[src/rtl/magnetron_pkg.sv]
// rtl/magnetron_pkg.sv - shared BCD widths, digit limits and range check for the magnetron timer
package magnetron_pkg;

  localparam int BCD_W = 4;
  localparam logic [BCD_W-1:0] SEC_TENS_MAX = 4'd5;
  localparam logic [BCD_W-1:0] DIGIT_MAX    = 4'd9;
  localparam int MAX_MINUTES = 99;

  function automatic logic bcd_valid(input logic [BCD_W-1:0] digit,
                                     input logic [BCD_W-1:0] max);
    return digit <= max;
  endfunction

endpackage

[src/rtl/bcd_down_digit.sv]
// rtl/bcd_down_digit.sv - one BCD down-counting digit that wraps to MAX and borrows from the next digit
module bcd_down_digit
  import magnetron_pkg::*;
#(
  parameter logic [BCD_W-1:0] MAX = DIGIT_MAX
) (
  input  logic             clk,
  input  logic             resetn,
  input  logic             clr,
  input  logic             load,
  input  logic [BCD_W-1:0] load_val,
  input  logic             dec,
  output logic [BCD_W-1:0] digit,
  output logic             borrow_out
);

  always_ff @(posedge clk or negedge resetn) begin
    if (!resetn) begin
      digit <= '0;
    end else if (clr) begin
      digit <= '0;
    end else if (load) begin
      digit <= load_val;
    end else if (dec) begin
      digit <= (digit == '0) ? MAX : digit - 1'b1;
    end
  end

  assign borrow_out = dec && (digit == '0);

endmodule

[src/rtl/cook_timer.sv]
// rtl/cook_timer.sv - MM:SS BCD cook timer: keypad load, per-second countdown while the magnetron runs
module cook_timer
  import magnetron_pkg::*;
#(
  parameter int TICKS_PER_SEC = 100,
  parameter int PRESCALE_W    = 32
) (
  input  logic             clk,
  input  logic             resetn,
  input  logic             clearn,
  input  logic             load_en,
  input  logic [BCD_W-1:0] load_min_tens,
  input  logic [BCD_W-1:0] load_min_ones,
  input  logic [BCD_W-1:0] load_sec_tens,
  input  logic [BCD_W-1:0] load_sec_ones,
  input  logic             mag_on,
  output logic             timer_done,
  output logic             load_err,
  output logic [BCD_W-1:0] min_tens,
  output logic [BCD_W-1:0] min_ones,
  output logic [BCD_W-1:0] sec_tens,
  output logic [BCD_W-1:0] sec_ones
);

  localparam logic [PRESCALE_W-1:0] PRESC_LAST = PRESCALE_W'(TICKS_PER_SEC - 1);

  logic [PRESCALE_W-1:0] presc;
  logic load_valid, load_ok, load_rej, active, tick, done_next;
  logic sec_ones_borrow, sec_tens_borrow, min_ones_borrow, min_tens_borrow_unused;

  assign load_valid = bcd_valid(load_min_tens, DIGIT_MAX) && bcd_valid(load_min_ones, DIGIT_MAX) &&
                      bcd_valid(load_sec_tens, SEC_TENS_MAX) && bcd_valid(load_sec_ones, DIGIT_MAX);
  assign load_ok  = clearn && load_en && !mag_on && load_valid;
  assign load_rej = clearn && load_en && !load_ok;
  assign active   = clearn && !load_en && mag_on && !timer_done;
  assign tick     = active && (presc == PRESC_LAST);

  // timer_done tracks the value the digits will hold after this edge; only 00:01 can tick down to zero
  always_comb begin
    done_next = timer_done;
    if (!clearn) begin
      done_next = 1'b1;
    end else if (load_ok) begin
      done_next = {load_min_tens, load_min_ones, load_sec_tens, load_sec_ones} == '0;
    end else if (tick) begin
      done_next = {min_tens, min_ones, sec_tens, sec_ones} == 16'h0001;
    end
  end

  always_ff @(posedge clk or negedge resetn) begin
    if (!resetn) begin
      presc      <= '0;
      timer_done <= 1'b1;
      load_err   <= 1'b0;
    end else begin
      timer_done <= done_next;
      load_err   <= load_rej;
      if (!clearn || load_ok || tick) begin
        presc <= '0;
      end else if (active) begin
        presc <= presc + 1'b1;
      end
    end
  end

  bcd_down_digit #(.MAX(DIGIT_MAX)) u_sec_ones (
    .clk(clk), .resetn(resetn), .clr(!clearn), .load(load_ok), .load_val(load_sec_ones),
    .dec(tick), .digit(sec_ones), .borrow_out(sec_ones_borrow)
  );

  bcd_down_digit #(.MAX(SEC_TENS_MAX)) u_sec_tens (
    .clk(clk), .resetn(resetn), .clr(!clearn), .load(load_ok), .load_val(load_sec_tens),
    .dec(sec_ones_borrow), .digit(sec_tens), .borrow_out(sec_tens_borrow)
  );

  bcd_down_digit #(.MAX(DIGIT_MAX)) u_min_ones (
    .clk(clk), .resetn(resetn), .clr(!clearn), .load(load_ok), .load_val(load_min_ones),
    .dec(sec_tens_borrow), .digit(min_ones), .borrow_out(min_ones_borrow)
  );

  bcd_down_digit #(.MAX(DIGIT_MAX)) u_min_tens (
    .clk(clk), .resetn(resetn), .clr(!clearn), .load(load_ok), .load_val(load_min_tens),
    .dec(min_ones_borrow), .digit(min_tens), .borrow_out(min_tens_borrow_unused)
  );

endmodule
[config.mk]
export PLATFORM = ihp-sg13g2
export DESIGN_NAME = cook_timer
export DESIGN_NICKNAME = d
export VERILOG_FILES = /design/src/rtl/magnetron_pkg.sv /design/src/rtl/bcd_down_digit.sv /design/src/rtl/cook_timer.sv
export SDC_FILE = /design/constraint.sdc
export NUM_CORES = 1
export LEC_CHECK = 0
export ABC_AREA = 1
export BUFFER_PORTS_ARGS = -buffer_cell sg13g2_buf_2
export CORE_MARGIN = 24
export CORE_UTILIZATION = 52
export DETAILED_ROUTE_END_ITERATION = 8
export GPL_TIMING_DRIVEN = 0
export PLACE_DENSITY = 0.74
export SLEW_MARGIN = 20
export SYNTH_ARGS = -nofsm -noshare
export SYNTH_HDL_FRONTEND = slang
export SYNTH_SLANG_ARGS = --single-unit
export TNS_END_PERCENT = 50
[constraint.sdc]
create_clock -name clk -period 2 [get_ports clk]
set_input_delay 0.2 -clock clk [delete_from_list [all_inputs] [get_ports clk]]
set_output_delay 0.2 -clock clk [all_outputs]
set_load 0.01 [all_outputs]
# == Word level (Yosys, flattened, before mapping) ==
# Cells that the tools add are included.
# word_totals
ff_bits,50
input_bits,21
output_inout_bits,18
# classes
addsub,5
magnitude_cmp,4
eq_ne,6
mux,21
n_reduce_logical,27
# op_table
cell,count
$mux 32,2
$mux 4,16
$add 32x1->32 const B,1
$eq 32x7->1 const B,1
$eq 16x1->1 const B,1
$logic_not 16->1,1
$logic_not 4->1,4
$sub 4x1->4 const B,4
$logic_and 1x1->1,14
$le 4x4->1 const B,3
$ne 3x1->1 const B,4
$logic_not 1->1,5
$le 4x3->1 const B,1
$mux 1,3
$logic_or 1x1->1,2
$reduce_bool 2->1,1

# == Depth between registers and ports, before layout ==
# depth
word_depth,11
ltp_mapped,13
mapped_depth_nobuf,12

# == Modules after synthesis ==
# A second synthesis with hierarchy kept.
# hier_totals
hier_cells,415
area_unflattened_um2,5475.7
# modules_own_cells
mod,instances,cells_per_inst,area_per_inst_um2,seq_area_each_um2
cook_timer,1,262,3529.0,1665.6
bcd_down_digit (u_min_ones ...),3,38,484.4,196.0
bcd_down_digit (u_sec_tens),1,39,493.5,196.0

# == Worst setup path after synthesis ==
# No wires, ideal clock.
# synth_path
kind,input -> register
startpoint,in clearn
endpoint,reg u_min_tens.digit[0]
setup_time_ns,0.128
t_arrival_ns,1.208
required_ns,1.872
path_slack_ns,0.665
cell_stages,12
path_buffers,2
cell_sequence,buf_8 > nand2_1 > nor2_1 > inv_1 > nor4_1 > nand4_1 > nand2_2 > inv_4 > nor2_2 > buf_8 > nand2_2 > o21ai_1
# synth_via
elab_chain_cells,8
elab_cells_between_ends,13
classes_between,eq/ne: 1; mux: 2; reduce/logical: 10
# synth_rtl
item,line_no,rtl
from (decl),cook_timer.sv:10,"input logic clearn,"
$logic_and 1x1->1 (3 in a row),cook_timer.sv:35,assign active = clearn && !load_en && mag_on && !timer_done;
$logic_and 1x1->1,cook_timer.sv:36,assign tick = active && (presc == PRESC_LAST);
$logic_and 1x1->1 (3 in a row),bcd_down_digit.sv:29,assign borrow_out = dec && (digit == '0);
$ne 3x1->1 (no source line),n/a,
to (signal assigned),bcd_down_digit.sv:23,digit <= load_val;
to (signal assigned),bcd_down_digit.sv:25,digit <= (digit == '0) ? MAX : digit - 1'b1;
to (decl),bcd_down_digit.sv:13,"output logic [BCD_W-1:0] digit,"
# Several ways; a longest one is shown, not always the timed one.
# A chain may end at the register's enable or synchronous reset.

# == Worst setup path in the final report ==
# layout_path
startpoint,in load_min_tens[2]
endpoint,reg u_min_tens.digit[1]
# layout_via
elab_chain_cells,7
elab_cells_between_ends,8
classes_between,order compare: 1; eq/ne: 1; mux: 2; reduce/logical: 4
# layout_rtl
item,line_no,rtl
from (decl),cook_timer.sv:12,"input logic [BCD_W-1:0] load_min_tens,"
$le 4x4->1 (*),magnetron_pkg.sv:11,return digit <= max;
$logic_and 1x1->1 (*) (2 in a row),cook_timer.sv:31,"assign load_valid = bcd_valid(load_min_tens, DIGIT_MAX) && bcd_valid(load_min_ones, DIGIT_MAX) &&"
$logic_and 1x1->1 (*),cook_timer.sv:32,"bcd_valid(load_sec_tens, SEC_TENS_MAX) && bcd_valid(load_sec_ones, DIGIT_MAX);"
$logic_and 1x1->1 (*),cook_timer.sv:33,assign load_ok = clearn && load_en && !mag_on && load_valid;
$mux 4,bcd_down_digit.sv:22,end else if (load) begin
$mux 4,bcd_down_digit.sv:20,end else if (clr) begin
# Every way passes the cells marked *; elsewhere a longest branch is shown, timed or not.

==> flow_summary.json <==
{
  "arrival_ps": 1980,
  "holdWs_ps": 141,
  "crit_family": "buffers and inverters",
  "nWellTaps": 0,
  "htreeDepth": 3,
  "n_fill_cell": 512,
  "cp.depth": 17,
  "chipWidth_um": 148,
  "placed_area_um2": 5600,
  "slew_violations": 0,
  "layout_min_cycle_time_ps": 1870,
  "yosys_warnings": 1,
  "wirelength_mm": 10.5,
  "vias": 2691,
  "yosys_most_used_dff": "dfrbpq_1",
  "grt_use_total_pct": 6.92,
  "root_buffer": "buf_4",
  "clock_latency_ps": 230,
  "ios": 39,
  "antenna_left": 0,
  "synthCells": 380,
  "vias_per_cell": 6.01,
  "wl_metal2_mm": 5.42,
  "grt_pass1_wl_mm": 17.2,
  "regToRegSetupSlack_ps": 260,
  "dr_wl_metal4_um": 372,
  "syn_area_um2": 5150,
  "yosys.cell_types.count": 27,
  "area_delta_synth_final_pct": 12.0,
  "grt_start_max_net_pins": 9,
  "final_common_cell": "inv_1",
  "syn_nets": 401,
  "nNetsFinal": 465,
  "worst_slew_pin_slew_ps": 246,
  "place_ws_ps": -124,
  "crit_start": "load_min_tens[2]",
  "stdcell_area_um2": 5770,
  "final_util_pct": 61.4,
  "cts_tree": "built",
  "cts.sinks": 50,
  "grt_pass1_vias": 2757,
  "critPathBufInv": 8,
  "timing.fmax_ghz": 0.534,
  "route.detailed.drc": 0,
  "final_cells": 448,
  "reg2reg_from": "timer_done",
  "required_ps": 2110,
  "cp_max_fo": 8,
  "numCtsBuffers": 9,
  "final_cell_mix": "67 x inv_1, 65 x nand2_1, 53 x nor2_1, 50 x dfrbpq_1, 38 x buf_2",
  "finalHoldViolations": 0,
  "drt-initial-drc-count": 209,
  "worst_slack_ps": 127,
  "p_per_area_nw_per_um2": 425,
  "die_h_um": 148,
  "start_kind": "input pin",
  "place_congestion": 0.498,
  "crit_end": "u_min_tens.digit[1]",
  "antenna_found_initial": 0,
  "min_path_type": "in2reg",
  "maxCapViolCount": 0,
  "relSlewSlack_pct": 90.2,
  "irDropWorstVdd_v": 0.00515,
  "drv_fanout": 0,
  "avgRoutedWirePerCell_um": 23.5,
  "dp.final_hpwl_mm": 8.39,
  "dieArea_um2": 21800,
  "synth_seq_cells": 50,
  "placed_cells": 433,
  "worstSetupPathType": "in2reg",
  "setup_viol": 0,
  "crit_top_cell": "nand2_2",
  "port_buffers": 37,
  "rows": 25,
  "avgSynthCellArea_um2": 13.6,
  "postCtsSetupBuffers": 0,
  "initial_utilization_pct": 54.9,
  "min_period_over_period_pct": 93.6,
  "rr_endpoint": "u_min_tens.digit[1]",
  "dr.pass1.iters": 4,
  "leakagePower_nw": 249,
  "rr_worst_depth": 13,
  "fin_skew_ps": 9.73,
  "crit_path_cell_trace": "buf_2 > inv_1 > nand2_1 > a221oi_1 > nand2_2 > buf_2 > nand2_2 > inv_4 > buf_1 > nand2_2 > inv_4 > nor2_2 > buf_8 > buf_1 > nand2_2 > nand2_1 > nand2_1",
  "slowest_delay_ps": 170,
  "run_status": "completed",
  "num_antenna_cells": 0,
  "drive_gt1_share_pct": 13.2,
  "synth_seq_area_share_pct": 47.5,
  "dr_wl_metal3_mm": 4.70,
  "clk_path_buf_depth": 2,
  "cp-end-kind": "register",
  "core_area_um2": 9390,
  "holdBufCountCts": 0,
  "clk_pin_slew_ps": 50,
  "grt.overflow.total": 0,
  "grt_setup_unrepaired": "no",
  "cp_slowest_cell": "buf_1"
}
[final cells by class]
cell class | count | area (um2) | area share [%]
repair buffers | 53 | 454 | 7.86
clock buffers | 9 | 131 | 2.26
plain buffers | 7 | 83.5 | 1.45
multi-input cells | 260 | 2270 | 39.3
inverters | 63 | 354 | 6.13
flip-flops and latches | 50 | 2450 | 42.5
clock inverters | 6 | 32.7 | 0.566
[cell usage after synthesis, types with 4 or more instances]
library cell	count	share of area, %
a221oi_1	4	1.1
a21oi_1	16	2.8
nor4_1	7	1.5
a22oi_1	6	1.3
nand2_1	65	9.2
o21ai_1	36	6.3
nand2_2	5	1.1
inv_1	61	6.4
buf_1	5	0.70
nand4_1	6	1.3
nand2b_1	4	0.70
nor2b_1	5	0.88
nor3_1	20	3.5
nor2_1	53	7.5
nand3_1	18	3.2
dfrbpq_1	50	48
[state kept, by name, summed over array words and instances, names as in the netlist]
name / flops
load_err: 1
u_sec_ones.digit: 4
u_min_ones.digit: 4
u_sec_tens.digit: 4
presc: 32
u_min_tens.digit: 4
timer_done: 1
[tightest hold or removal path, delay by kind of cell]
kind | cells | cell delay, ps
buf+inv | 2 | 100
simple gates | 1 | 30
[worst min path at each step]
stage / startpoint / to / slack, ps / cells past startpoint
detailed placement: u_sec_tens.digit[3] / u_sec_tens.digit[3] / 270 / 2
floorplan: presc[22] / presc[22] / 270 / 2
global placement: u_sec_tens.digit[3] / u_sec_tens.digit[3] / 270 / 2
global route: load_en / load_err / 120 / 3
finish: load_en / load_err / 140 / 3
CTS: load_en / load_err / 130 / 3
[stage by stage]
| step | total power (W) | TNS, ps |
|---|---|---|
| 2_1_floorplan | 0.00188 | 0 |
| 3_3_place_gp | 0.00204 | 0 |
| 3_5_place_dp | 0.00207 | -523 |
| 4_1_cts | 0.00247 | 0 |
| 5_1_grt | 0.00258 | 0 |
| 6_report | 0.00245 | 0 |
[per-layer routing]
layer	global-route usage [%]	share of wire, %
Metal2	17.2	52
Metal3	11.1	45
Metal4	0	3.5
Metal5	0	0.18
[power breakdown]
group | internal [W] | switching, W
clock network | 0.000175 | 0.000224
registers | 0.00149 | 0.0000649
logic | 0.000199 | 0.000294
[kinds of logic after synthesis]
family / count (synthesis) / share of synthesized area [%]
DFF: 50 / 47.5
and+or+nand+nor: 192 / 30.8
xor gates and xnor gates: 4 / 1.13
AOI/OAI and AO/OA: 64 / 12.0
buffers and inverters: 70 / 8.49
[what timing repair did]
action                                 4_1_cts  5_1_grt
setup endpoints to repair                    0        4
endpoints found under the hold margin        0        0
resized for setup                            0        1
Power figures use the tool's default switching activity.
